===== config.mk =====
export PLATFORM = ihp-sg13g2
export DESIGN_NAME = dot_product_host_ctrl
export DESIGN_NICKNAME = d
export VERILOG_FILES = /design/src/rtl/dot_product_host_pkg.sv /design/src/rtl/dot_product_host_ctrl.sv
export SDC_FILE = /design/constraint.sdc
export NUM_CORES = 1
export LEC_CHECK = 0
export BUFFER_PORTS_ARGS = -buffer_cell sg13g2_buf_4
export CAP_MARGIN = 15
export CORE_UTILIZATION = 50
export DETAILED_ROUTE_END_ITERATION = 8
export PLACE_DENSITY = 0.8
export SETUP_SLACK_MARGIN = 0.05
export SYNTH_ARGS = -nofsm -noshare
export SYNTH_HDL_FRONTEND = slang
export SYNTH_SLANG_ARGS = --single-unit

===== constraint.sdc =====
create_clock -name clk -period 1.64 [get_ports clk]
set_input_delay 0 -clock clk [delete_from_list [all_inputs] [get_ports clk]]
set_output_delay 0 -clock clk [all_outputs]
set_load 0.03 [all_outputs]

===== src/rtl/dot_product_host_pkg.sv =====
// Shared state encoding and batch-size helpers for the dot-product host controller.
package dot_product_host_pkg;

    localparam int DEF_NUM_VECTORS  = 8;
    localparam int DEF_VECTOR_WIDTH = 4;
    localparam int TOTAL_ELEMS      = DEF_NUM_VECTORS * DEF_VECTOR_WIDTH;

    typedef enum logic [2:0] {
        ST_IDLE,
        ST_LOAD,
        ST_KICK,
        ST_WAIT,
        ST_RD_ISSUE,
        ST_RD_CAPT,
        ST_PRESENT,
        ST_DONE
    } host_state_e;

    function automatic int total_elems(input int num_vectors, input int vector_width);
        return num_vectors * vector_width;
    endfunction

endpackage


===== src/rtl/dot_product_host_ctrl.sv =====
// Host initiator: loads a batch into the accelerator, kicks it, reads results back as a stream.
// Optional watchdog in WAIT (adds port timeout) when DOT_PRODUCT_HOST_TIMEOUT_EN is defined.
module dot_product_host_ctrl
    import dot_product_host_pkg::*;
#(
    parameter int DATA_WIDTH      = 8,
    parameter int VECTOR_WIDTH    = DEF_VECTOR_WIDTH,
    parameter int NUM_VECTORS     = DEF_NUM_VECTORS,
    parameter int ADDR_WIDTH      = 5,
    parameter int MEM3_ADDR_WIDTH = 4,
    parameter int RESULT_WIDTH    = 2*DATA_WIDTH + $clog2(VECTOR_WIDTH),
    parameter int TIMEOUT_CYCLES  = 1024
) (
    input  logic                       clk,
    input  logic                       rst,
    input  logic                       start,
    output logic                       busy,
    output logic                       done,
    input  logic                       in_valid,
    output logic                       in_ready,
    input  logic [DATA_WIDTH-1:0]      in_a,
    input  logic [DATA_WIDTH-1:0]      in_b,
    output logic                       acc_write_en,
    output logic [ADDR_WIDTH-1:0]      acc_write_addr,
    output logic [DATA_WIDTH-1:0]      acc_data_a,
    output logic [DATA_WIDTH-1:0]      acc_data_b,
    output logic                       acc_start_reading,
    input  logic                       acc_reading_done,
    input  logic                       acc_writer_done,
    output logic                       acc_read_en,
    output logic [MEM3_ADDR_WIDTH-1:0] acc_read_addr,
    input  logic [RESULT_WIDTH-1:0]    acc_result_out,
    output logic                       res_valid,
    input  logic                       res_ready,
    output logic [RESULT_WIDTH-1:0]    res_data,
    output logic                       res_last
`ifdef DOT_PRODUCT_HOST_TIMEOUT_EN
    ,
    output logic                       timeout
`endif
);

    localparam int TOTAL = total_elems(NUM_VECTORS, VECTOR_WIDTH);
    localparam logic [ADDR_WIDTH-1:0]      LAST_ELEM = ADDR_WIDTH'(TOTAL - 1);
    localparam logic [MEM3_ADDR_WIDTH-1:0] LAST_RES  = MEM3_ADDR_WIDTH'(NUM_VECTORS - 1);

    if (TOTAL > 2**ADDR_WIDTH) begin : g_chk_addr
        $error("input memory too small for one batch");
    end
    if (NUM_VECTORS > 2**MEM3_ADDR_WIDTH) begin : g_chk_res
        $error("result memory too small for one batch");
    end
    if (TIMEOUT_CYCLES < 1) begin : g_chk_tmo
        $error("watchdog limit must be at least one cycle");
    end

    host_state_e                state_q, state_d;
    logic [ADDR_WIDTH-1:0]      elem_cnt_q, elem_cnt_d;
    logic [MEM3_ADDR_WIDTH-1:0] res_cnt_q, res_cnt_d;
    logic                       rd_seen_q, rd_seen_d;
    logic                       wr_seen_q, wr_seen_d;
    logic                       busy_q, busy_d;
    logic                       done_q, done_d;
    logic                       wr_en_q, wr_en_d;
    logic [ADDR_WIDTH-1:0]      wr_addr_q, wr_addr_d;
    logic [DATA_WIDTH-1:0]      data_a_q, data_a_d;
    logic [DATA_WIDTH-1:0]      data_b_q, data_b_d;
    logic                       kick_q, kick_d;
    logic                       rd_en_q, rd_en_d;
    logic [MEM3_ADDR_WIDTH-1:0] rd_addr_q, rd_addr_d;
    logic                       res_valid_q, res_valid_d;
    logic [RESULT_WIDTH-1:0]    res_data_q, res_data_d;
    logic                       res_last_q, res_last_d;

`ifdef DOT_PRODUCT_HOST_TIMEOUT_EN
    localparam int WAIT_W = (TIMEOUT_CYCLES > 1) ? $clog2(TIMEOUT_CYCLES) : 1;
    localparam logic [WAIT_W-1:0] WAIT_LOAD = WAIT_W'(TIMEOUT_CYCLES - 1);
    logic [WAIT_W-1:0] wait_cnt_q, wait_cnt_d;
    logic              timeout_q, timeout_d;
`endif

    always_comb begin
        state_d     = state_q;
        elem_cnt_d  = elem_cnt_q;
        res_cnt_d   = res_cnt_q;
        rd_seen_d   = rd_seen_q;
        wr_seen_d   = wr_seen_q;
        done_d      = 1'b0;
        wr_en_d     = 1'b0;
        wr_addr_d   = wr_addr_q;
        data_a_d    = data_a_q;
        data_b_d    = data_b_q;
        kick_d      = 1'b0;
        rd_en_d     = 1'b0;
        rd_addr_d   = rd_addr_q;
        res_valid_d = res_valid_q;
        res_data_d  = res_data_q;
        res_last_d  = res_last_q;
`ifdef DOT_PRODUCT_HOST_TIMEOUT_EN
        wait_cnt_d  = wait_cnt_q;
        timeout_d   = timeout_q;
`endif

        case (state_q)
            ST_IDLE: begin
                if (start) begin
                    elem_cnt_d = '0;
                    res_cnt_d  = '0;
                    rd_seen_d  = 1'b0;
                    wr_seen_d  = 1'b0;
`ifdef DOT_PRODUCT_HOST_TIMEOUT_EN
                    timeout_d  = 1'b0;
`endif
                    state_d    = ST_LOAD;
                end
            end
            ST_LOAD: begin
                if (in_valid) begin
                    wr_en_d   = 1'b1;
                    wr_addr_d = elem_cnt_q;
                    data_a_d  = in_a;
                    data_b_d  = in_b;
                    // The start pulse lands in the same cycle as the final write.
                    if (elem_cnt_q == LAST_ELEM) begin
                        kick_d  = 1'b1;
                        state_d = ST_KICK;
                    end else begin
                        elem_cnt_d = elem_cnt_q + 1'b1;
                    end
                end
            end
            ST_KICK: begin
`ifdef DOT_PRODUCT_HOST_TIMEOUT_EN
                wait_cnt_d = WAIT_LOAD;
`endif
                state_d = ST_WAIT;
            end
            ST_WAIT: begin
                rd_seen_d = rd_seen_q | acc_reading_done;
                wr_seen_d = wr_seen_q | acc_writer_done;
                if (rd_seen_d && wr_seen_d) begin
                    rd_en_d   = 1'b1;
                    rd_addr_d = res_cnt_q;
                    state_d   = ST_RD_ISSUE;
                end
`ifdef DOT_PRODUCT_HOST_TIMEOUT_EN
                else if (wait_cnt_q == '0) begin
                    done_d    = 1'b1;
                    timeout_d = 1'b1;
                    state_d   = ST_DONE;
                end else begin
                    wait_cnt_d = wait_cnt_q - 1'b1;
                end
`endif
            end
            ST_RD_ISSUE: begin
                state_d = ST_RD_CAPT;
            end
            ST_RD_CAPT: begin
                res_data_d  = acc_result_out;
                res_valid_d = 1'b1;
                res_last_d  = (res_cnt_q == LAST_RES);
                state_d     = ST_PRESENT;
            end
            ST_PRESENT: begin
                if (res_ready) begin
                    res_valid_d = 1'b0;
                    res_last_d  = 1'b0;
                    if (res_cnt_q == LAST_RES) begin
                        done_d  = 1'b1;
                        state_d = ST_DONE;
                    end else begin
                        res_cnt_d = res_cnt_q + 1'b1;
                        rd_en_d   = 1'b1;
                        rd_addr_d = res_cnt_q + 1'b1;
                        state_d   = ST_RD_ISSUE;
                    end
                end
            end
            ST_DONE: begin
                state_d = ST_IDLE;
            end
            default: begin
                state_d = ST_IDLE;
            end
        endcase

        busy_d = (state_d != ST_IDLE);
    end

    always_ff @(posedge clk or posedge rst) begin
        if (rst) begin
            state_q     <= ST_IDLE;
            elem_cnt_q  <= '0;
            res_cnt_q   <= '0;
            rd_seen_q   <= 1'b0;
            wr_seen_q   <= 1'b0;
            busy_q      <= 1'b0;
            done_q      <= 1'b0;
            wr_en_q     <= 1'b0;
            wr_addr_q   <= '0;
            data_a_q    <= '0;
            data_b_q    <= '0;
            kick_q      <= 1'b0;
            rd_en_q     <= 1'b0;
            rd_addr_q   <= '0;
            res_valid_q <= 1'b0;
            res_data_q  <= '0;
            res_last_q  <= 1'b0;
`ifdef DOT_PRODUCT_HOST_TIMEOUT_EN
            wait_cnt_q  <= '0;
            timeout_q   <= 1'b0;
`endif
        end else begin
            state_q     <= state_d;
            elem_cnt_q  <= elem_cnt_d;
            res_cnt_q   <= res_cnt_d;
            rd_seen_q   <= rd_seen_d;
            wr_seen_q   <= wr_seen_d;
            busy_q      <= busy_d;
            done_q      <= done_d;
            wr_en_q     <= wr_en_d;
            wr_addr_q   <= wr_addr_d;
            data_a_q    <= data_a_d;
            data_b_q    <= data_b_d;
            kick_q      <= kick_d;
            rd_en_q     <= rd_en_d;
            rd_addr_q   <= rd_addr_d;
            res_valid_q <= res_valid_d;
            res_data_q  <= res_data_d;
            res_last_q  <= res_last_d;
`ifdef DOT_PRODUCT_HOST_TIMEOUT_EN
            wait_cnt_q  <= wait_cnt_d;
            timeout_q   <= timeout_d;
`endif
        end
    end

    assign in_ready          = (state_q == ST_LOAD);
    assign busy              = busy_q;
    assign done              = done_q;
    assign acc_write_en      = wr_en_q;
    assign acc_write_addr    = wr_addr_q;
    assign acc_data_a        = data_a_q;
    assign acc_data_b        = data_b_q;
    assign acc_start_reading = kick_q;
    assign acc_read_en       = rd_en_q;
    assign acc_read_addr     = rd_addr_q;
    assign res_valid         = res_valid_q;
    assign res_data          = res_data_q;
    assign res_last          = res_last_q;
`ifdef DOT_PRODUCT_HOST_TIMEOUT_EN
    assign timeout           = timeout_q;
`endif

endmodule


==> summary.md, run 1 <==
| Metric | Value |
|---|---|
| Worst slew margin | 86.6% |
| DP HPWL | 7.54 mm |
| TritonCTS clock tree | done |
| Count leader, synth | dfrbpq_1 |
| Register area | 0.00314 mm^2 |
| Vias per Instance | 5.79 |
| Gr usage total | 8.94% |
| WS Path Type | reg -> reg |
| Vias in the first global route | 2391 |
| Die Ht | 135 um |
| Metal4 routed WL | 308 um |
| Area occupied by multi-input gates | 0.00165 mm^2 |
| Uppermost layer routed | Metal4 |
| Die area | 0.0183 mm^2 |
| Hold WC Path Type | in -> reg |
| I/O pins | 92 |
| Placed insts | 338 |
| Filler cells | 382 |
| Clock buffer depth | 2 |
| Metal2 wire length | 6.53 mm |
| Primary FF master, synth | dfrbpq_1 |
| Failing checks | fanout limit |
| Min Tclk post-route | 1.34 ns |
| Root Buffer | buf_4 |
| Metal3 Routed Length | 4.49 mm |
| Skew-Pair Late Insertion Delay | 0.33 ns |
| Mapped cell area | 0.00503 mm^2 |
| Antenna Violating Nets Remaining | 0 |
| Critical path startpoint category | flop |
| CTS H-tree depth | 4 |
| FF+latch count, synth | 64 |
| Final period util | 81.6% |
| Num CTS Buffers | 17 |
| # setup viols final | 0 |
| TNS Setup | 0 ns |
| 1st-pass router iterations | 4 |
| Worst-path clk slew | 0.03 ns |
| Synthesized instance count | 234 |
| Status | complete, but fails checks |
| Maxcap violations | 0 |
| Port bufs | 91 |
| Remaining Overflow, GRT | 0 |
| Peak Freq | 0.747 GHz |
| Tap Count | 0 |
| Syn nets | 275 |
| Synthesis-to-layout area growth | 47.9% |
| Leakage | 223 nW |
| First-pass GRT wire length | 17.4 mm |
| Pwr dens | 902 mW/mm^2 |
| Largest net degree at the start of global routing | 17 |
| Post-route DRC | 0 |
| Synthesized area per cell | 21.5 um^2 |
| WL final | 11.3 mm |
| Total number of vias | 2298 |
| RSZ-0062 raised after global routing | false |
| Die Wd | 135 um |
| Seq/Total Area, Yosys | 62.3% |
| Core area | 0.00981 mm^2 |
| Worst setup margin | 0.302 ns |
| List of most frequent post-synthesis cells | dfrbpq_1, mux2_1, o21ai_1 |
| Routed len/inst | 28.5 um |
| DRT iter0 DRCs | 149 |
| Ys Warns | 1 |
| Dominant cell type by area after synthesis | dfrbpq_1 |
| Total power | 0.00671 W |
| Library cells used by synthesis | 25 |
| Share of layout cells above drive strength 1 | 28.0% |
| Top cells by area, synth | dfrbpq_1, mux2_1, o21ai_1 |
| Final hold violation count | 0 |
| Worst EP required | 1.85 ns |
| Final #Nets | 440 |
| CP max FO | 8 |
| Final Max Slew Viols | 0 |
| Slew at the pin closest to its max-slew limit | 0.335 ns |
| Max-fanout violation count | 1 |
| N_diodes | 0 |
| Num Clock Sinks | 64 |
| Row cnt | 26 |
| Dpl ws | 0.334 ns |
| Finished Layout Cells | 397 |
| Clock Skews | 0.00498 ns |
| Maximum vdd drop | 12900 uV |
| Yosys top cell area share | 62.3% |
| Critical Path AT | 1.55 ns |
| CP Capture Type | flop |
| Gpl congestion | 0.467 |
| Starting Density | 51.3% |
| Post-CTS setup buffers | 0 |
| Antenna violations before repair | 0 |
## per-stage QoR
stage | hold WS [ns] | util (%) | instance area (um^2)
finish | 0.234 | 75.8 | 7440
global route | 0.203 | 75.8 | 7440
CTS | 0.224 | 75.8 | 7440
detailed placement | 0.195 | 64.8 | 6360
global placement | 0.194 | 64.8 | 6360
floorplan | 0.123 | - | 5030
## routing by layer
| metal | vias to the layer above | global-route usage [%] |
|---|---|---|
| Metal1 | 1190 | - |
| Metal2 | 1059 | 24.4 |
| Metal3 | 49 | 12.5 |
| Metal4 | 0 | 0.284 |
| Metal5 | - | 0 |
## state kept, by name, indices dropped and copies added, names as in the netlist
register,flops
state_q,3
busy,1
acc_read_addr,4
acc_start_reading,1
elem_cnt_q,5
wr_seen_q,1
res_data,18
res_cnt_q,4
rd_seen_q,1
res_last,1
acc_read_en,1
acc_write_addr,5
acc_data_b,8
done,1
acc_data_a,8
res_valid,1
acc_write_en,1
## cells in the final DEF, fill, tap and decap left out, types with 4 or more instances in the layout
| cell type | Yosys | layout |
|---|---|---|
| a21oi_1 | 14 | 14 |
| a22oi_1 | 4 | 4 |
| and2_1 | 4 | 4 |
| buf_1 | 2 | 25 |
| buf_4 | 4 | 92 |
| buf_8 | 3 | 16 |
| dfrbpq_1 | 64 | 64 |
| dlygate4sd3_1 | 0 | 42 |
| inv_1 | 13 | 13 |
| mux2_1 | 37 | 37 |
| nand2_1 | 19 | 19 |
| nand2b_1 | 6 | 6 |
| nand3_1 | 7 | 7 |
| nor2_1 | 12 | 12 |
| o21ai_1 | 24 | 24 |
## logic make-up (layout without fill, tap and decap cells)
family | Yosys count | after routing | share of synthesized area (%)
buf+inv | 25 | 188 | 4.80
xor+xnor | 4 | 4 | 1.15
simple gates | 61 | 61 | 10.4
mux | 37 | 37 | 13.3
flops | 64 | 64 | 62.3
compound gates | 43 | 43 | 8.00
## cell type report
type                    count  area share [%]
repair buffers            158            29.4
flip-flops and latches     64            42.1
multi-input cells         145            22.2
inverters                  13           0.951
clock buffers              17            5.27
## power breakdown
part	internal (W)	switching (W)	total, W
Clock	0.000734	0.000432	0.00117
Combinational	0.00111	0.00116	0.00226
Sequential	0.00300	0.000289	0.00329
Total	0.00484	0.00188	0.00671
## path summary, 6_finish.rpt
kind | startpoint | endpoint | slack (ns) | depth (start not counted)
worst max register to register | state_q[0]$_DFF_PP0_ | acc_data_b[7]$_DFFE_PP0P_ | 0.30 | 5
worst max-delay path | state_q[0]$_DFF_PP0_ | acc_data_b[7]$_DFFE_PP0P_ | 0.30 | 5
worst min-delay path | acc_result_out[4] | res_data[4]$_DFFE_PP0P_ | 0.23 | 3
worst min register to register | acc_write_addr[2]$_DFFE_PP0P_ | acc_write_addr[2]$_DFFE_PP0P_ | 0.29 | 2
min in group asynchronous | rst | res_data[13]$_DFFE_PP0P_ | 0.38 | 3
max in group asynchronous | rst | acc_read_addr[0]$_DFFE_PP0P_ | 0.73 | 5
## repair_timing
action / in CTS / in global routing
gates resized for setup: 0 / 0
hold buffers: 42 / 0
hold endpoints to repair: 53 / 0
## critical path, stage by stage (launching register included)
cell and delay, ns:
dfrbpq_1 0.22, nor2b_2 0.16, nand3_1 0.28, buf_1 0.20, buf_1 0.18, mux2_1 0.18
Note: power is estimated with default switching activity, not from simulation.
==> inputs of run 2 (changes only) <==
- ABC_AREA: not set -> 1
- CORE_UTILIZATION: 50 -> 46
- PLACE_DENSITY: 0.8 -> 0.78
- clock period: 1.64 -> 1.2 ns (I/O delays scaled with it)
==> run 2 against run 1 <==
  * The flow still finishes with violations (fanout limit)
  * Non-clock buffer count up 3
  * Register-to-register slack got worse by 0.17 ns
  * Via count shrank 2.8%
  * Combinational power grew 38%
  * Clock skew about the same
  * Wire length down 5.6%
  * Sequential share of layout area is 0.82 points lower
  * Critical path type unchanged
==> summary.md, run 2 <==
| Metric | Value |
|---|---|
| Final hold violation count | 0 |
| Primary FF master, synth | dfrbpq_1 |
| 1st-pass router iterations | 4 |
| Number of flip-flops in the largest register | 18 |
| TNS Setup | 0 ns |
| Starting Density | 47.4% |
| Dominant cell type by area after synthesis | dfrbpq_1 |
| # setup viols final | 0 |
| Metal4 routed WL | 108 um |
| Antenna Violating Nets Remaining | 0 |
| Critical Path AT | 1.28 ns |
| Worst path max stage delay | 0.22 ns |
| RSZ-0062 raised after global routing | false |
| Skew-Pair Late Insertion Delay | 0.33 ns |
| CP max FO | 8 |
| CP Cell Sequence | nor2_2 -> nand2_2 -> nor2_2 -> buf_8 -> buf_1 -> mux2_1 |
| Num CTS Buffers | 17 |
| Count leader, synth | dfrbpq_1 |
| N_diodes | 0 |
| Final Max Slew Viols | 0 |
| Synthesized area per cell | 20.1 um^2 |
| Commonest cells after routing, fill and taps aside | buf_4, dfrbpq_1, dlygate4sd3_1 |
| DRT iter0 DRCs | 121 |
| Vias in the first global route | 2438 |
| CTS H-tree depth | 4 |
| Share of layout cells above drive strength 1 | 32.1% |
| WL final | 10.7 mm |
| Synthesis-to-layout area growth | 51.3% |
| Area occupied by multi-input gates | 0.00162 mm^2 |
| CP Capture Type | flop |
| Remaining Overflow, GRT | 0 |
| Slew at the pin closest to its max-slew limit | 0.253 ns |
| Max-fanout violation count | 1 |
| Commonest non-fill, non-tap cell in the layout | buf_4 |
| FF+latch count, synth | 64 |
| Gr usage total | 7.95% |
| Top cells by area, synth | dfrbpq_1, mux2_1, nand2_1 |
| Cells on worst reg2reg path | 6 |
| Worst slew margin | 89.9% |
| Root Buffer | buf_4 |
| Hold WC Path Type | in -> reg |
| Metal3 Routed Length | 4.11 mm |
| Mapped cell area | 0.00502 mm^2 |
| Syn nets | 290 |
| Maximum vdd drop | 9960 uV |
| Tap Count | 0 |
| Register area | 0.00314 mm^2 |
| Total power | 0.00908 W |
| CP dominant cell by count | nor2_2 |
| Placed insts | 359 |
| Metal2 wire length | 6.46 mm |
| Critical path startpoint category | flop |
| Total number of vias | 2233 |
| First-pass GRT wire length | 16.7 mm |
| Final #Nets | 464 |
| Port bufs | 91 |
| Die Ht | 139 um |
| DP HPWL | 7.92 mm |
| Failing checks | fanout limit |
| Clock Skews | 0.00493 ns |
| Row cnt | 27 |
| Num Clock Sinks | 64 |
| Post-route DRC | 0 |
| Routed len/inst | 25.4 um |
| Synthesized instance count | 249 |
| Clock buffer depth | 2 |
| Worst EP required | 1.41 ns |
| Maxcap violations | 0 |
| Antenna violations before repair | 0 |
| List of most frequent post-synthesis cells | dfrbpq_1, nand2_1, mux2_1 |
| Finished Layout Cells | 421 |
| I/O pins | 92 |
| Yosys top cell area share | 62.5% |
| Ys Warns | 1 |
| Pwr dens | 1200 mW/mm^2 |
| Leakage | 268 nW |
| Min Tclk post-route | 1.07 ns |
| Filler cells | 424 |
| Vias per Instance | 5.30 |
| Status | complete, but fails checks |
| CP max stage cell | dfrbpq_1 |
| Final period util | 88.9% |
| Worst-path clk slew | 0.03 ns |
| Gpl congestion | 0.464 |
| Min Hold Slack | 0.243 ns |
| WS Path Type | reg -> reg |
| Peak Freq | 0.937 GHz |
| TritonCTS clock tree | done |
| Die area | 0.0194 mm^2 |
| Die Wd | 139 um |
| Seq/Total Area, Yosys | 62.5% |
| Cells on Worst Hold Path | 3 |
| Largest net degree at the start of global routing | 17 |
| Core area | 0.0106 mm^2 |
| Library cells used by synthesis | 26 |
[run 2: cells by family after synthesis]
group           synth area share (%)
xor+xnor                       0.289
simple gates                    14.7
compound gates                  4.45
buf+inv                         5.25
flops                           62.5
mux                             12.8
[run 2: per-layer routing]
metal | up-vias | track usage, % | part of all wire [%]
Metal5 | - | 0 | 0
Metal4 | 0 | 0 | 1.0
Metal3 | 27 | 10.6 | 38
Metal2 | 990 | 22.7 | 60
Metal1 | 1216 | - | -
[run 2: metrics by stage]
| step | cell area, um^2 | setup slack, ns | util [%] |
|---|---|---|---|
| after global routing | 7590 | 0.0575 | 71.7 |
| final | 7590 | 0.133 | 71.7 |
| after floorplan | 5020 | 0.239 | - |
| after global placement | 6470 | 0.132 | 61.2 |
| after detailed placement | 6470 | 0.0580 | 61.2 |
| after CTS | 7530 | 0.0875 | 71.2 |
[run 2: what timing repair did]
item                                    in CTS  in global routing
pin swaps                                    0                  2
hold buffers                                40                  0
endpoints found under the setup margin       3                 19
endpoints found under the hold margin       45                  0
gates cloned                                 0                  0
setup buffers                                1                  4
gates resized for setup                      0                  3
[run 2: area by class of cell]
cell class              count  area share [%]
clock buffers              17            5.16
inverters                  30            2.34
multi-input cells         149            21.4
flip-flops and latches     64            41.3
repair buffers            161            29.8
[run 2: where the power goes]
part | internal, W | total, W | switching (W)
clock network | 0.00100 | 0.00156 | 0.000563
registers | 0.00406 | 0.00439 | 0.000335
logic | 0.00155 | 0.00313 | 0.00157
[run 2: worst paths after layout]
check / start / to / slack (ns)
min in group asynchronous: rst / acc_data_a[0]$_DFFE_PP0P_ / 0.30
min reg2reg: acc_read_addr[2]$_DFFE_PP0P_ / acc_read_addr[2]$_DFFE_PP0P_ / 0.29
max: state_q[2]$_DFF_PP0_ / acc_data_b[0]$_DFFE_PP0P_ / 0.13
min: in_a[3] / acc_data_a[3]$_DFFE_PP0P_ / 0.24
max in group asynchronous: rst / res_data[15]$_DFFE_PP0P_ / 0.47
max reg2reg: state_q[2]$_DFF_PP0_ / acc_data_b[0]$_DFFE_PP0P_ / 0.13
[run 2: critical path: cells and delay by family (launching register included)]
kind	cells	cell delay, ns
flip-flops	1	0.22
multiplexers	1	0.20
buffers and inverters	2	0.24
AND/OR/NAND/NOR	3	0.28
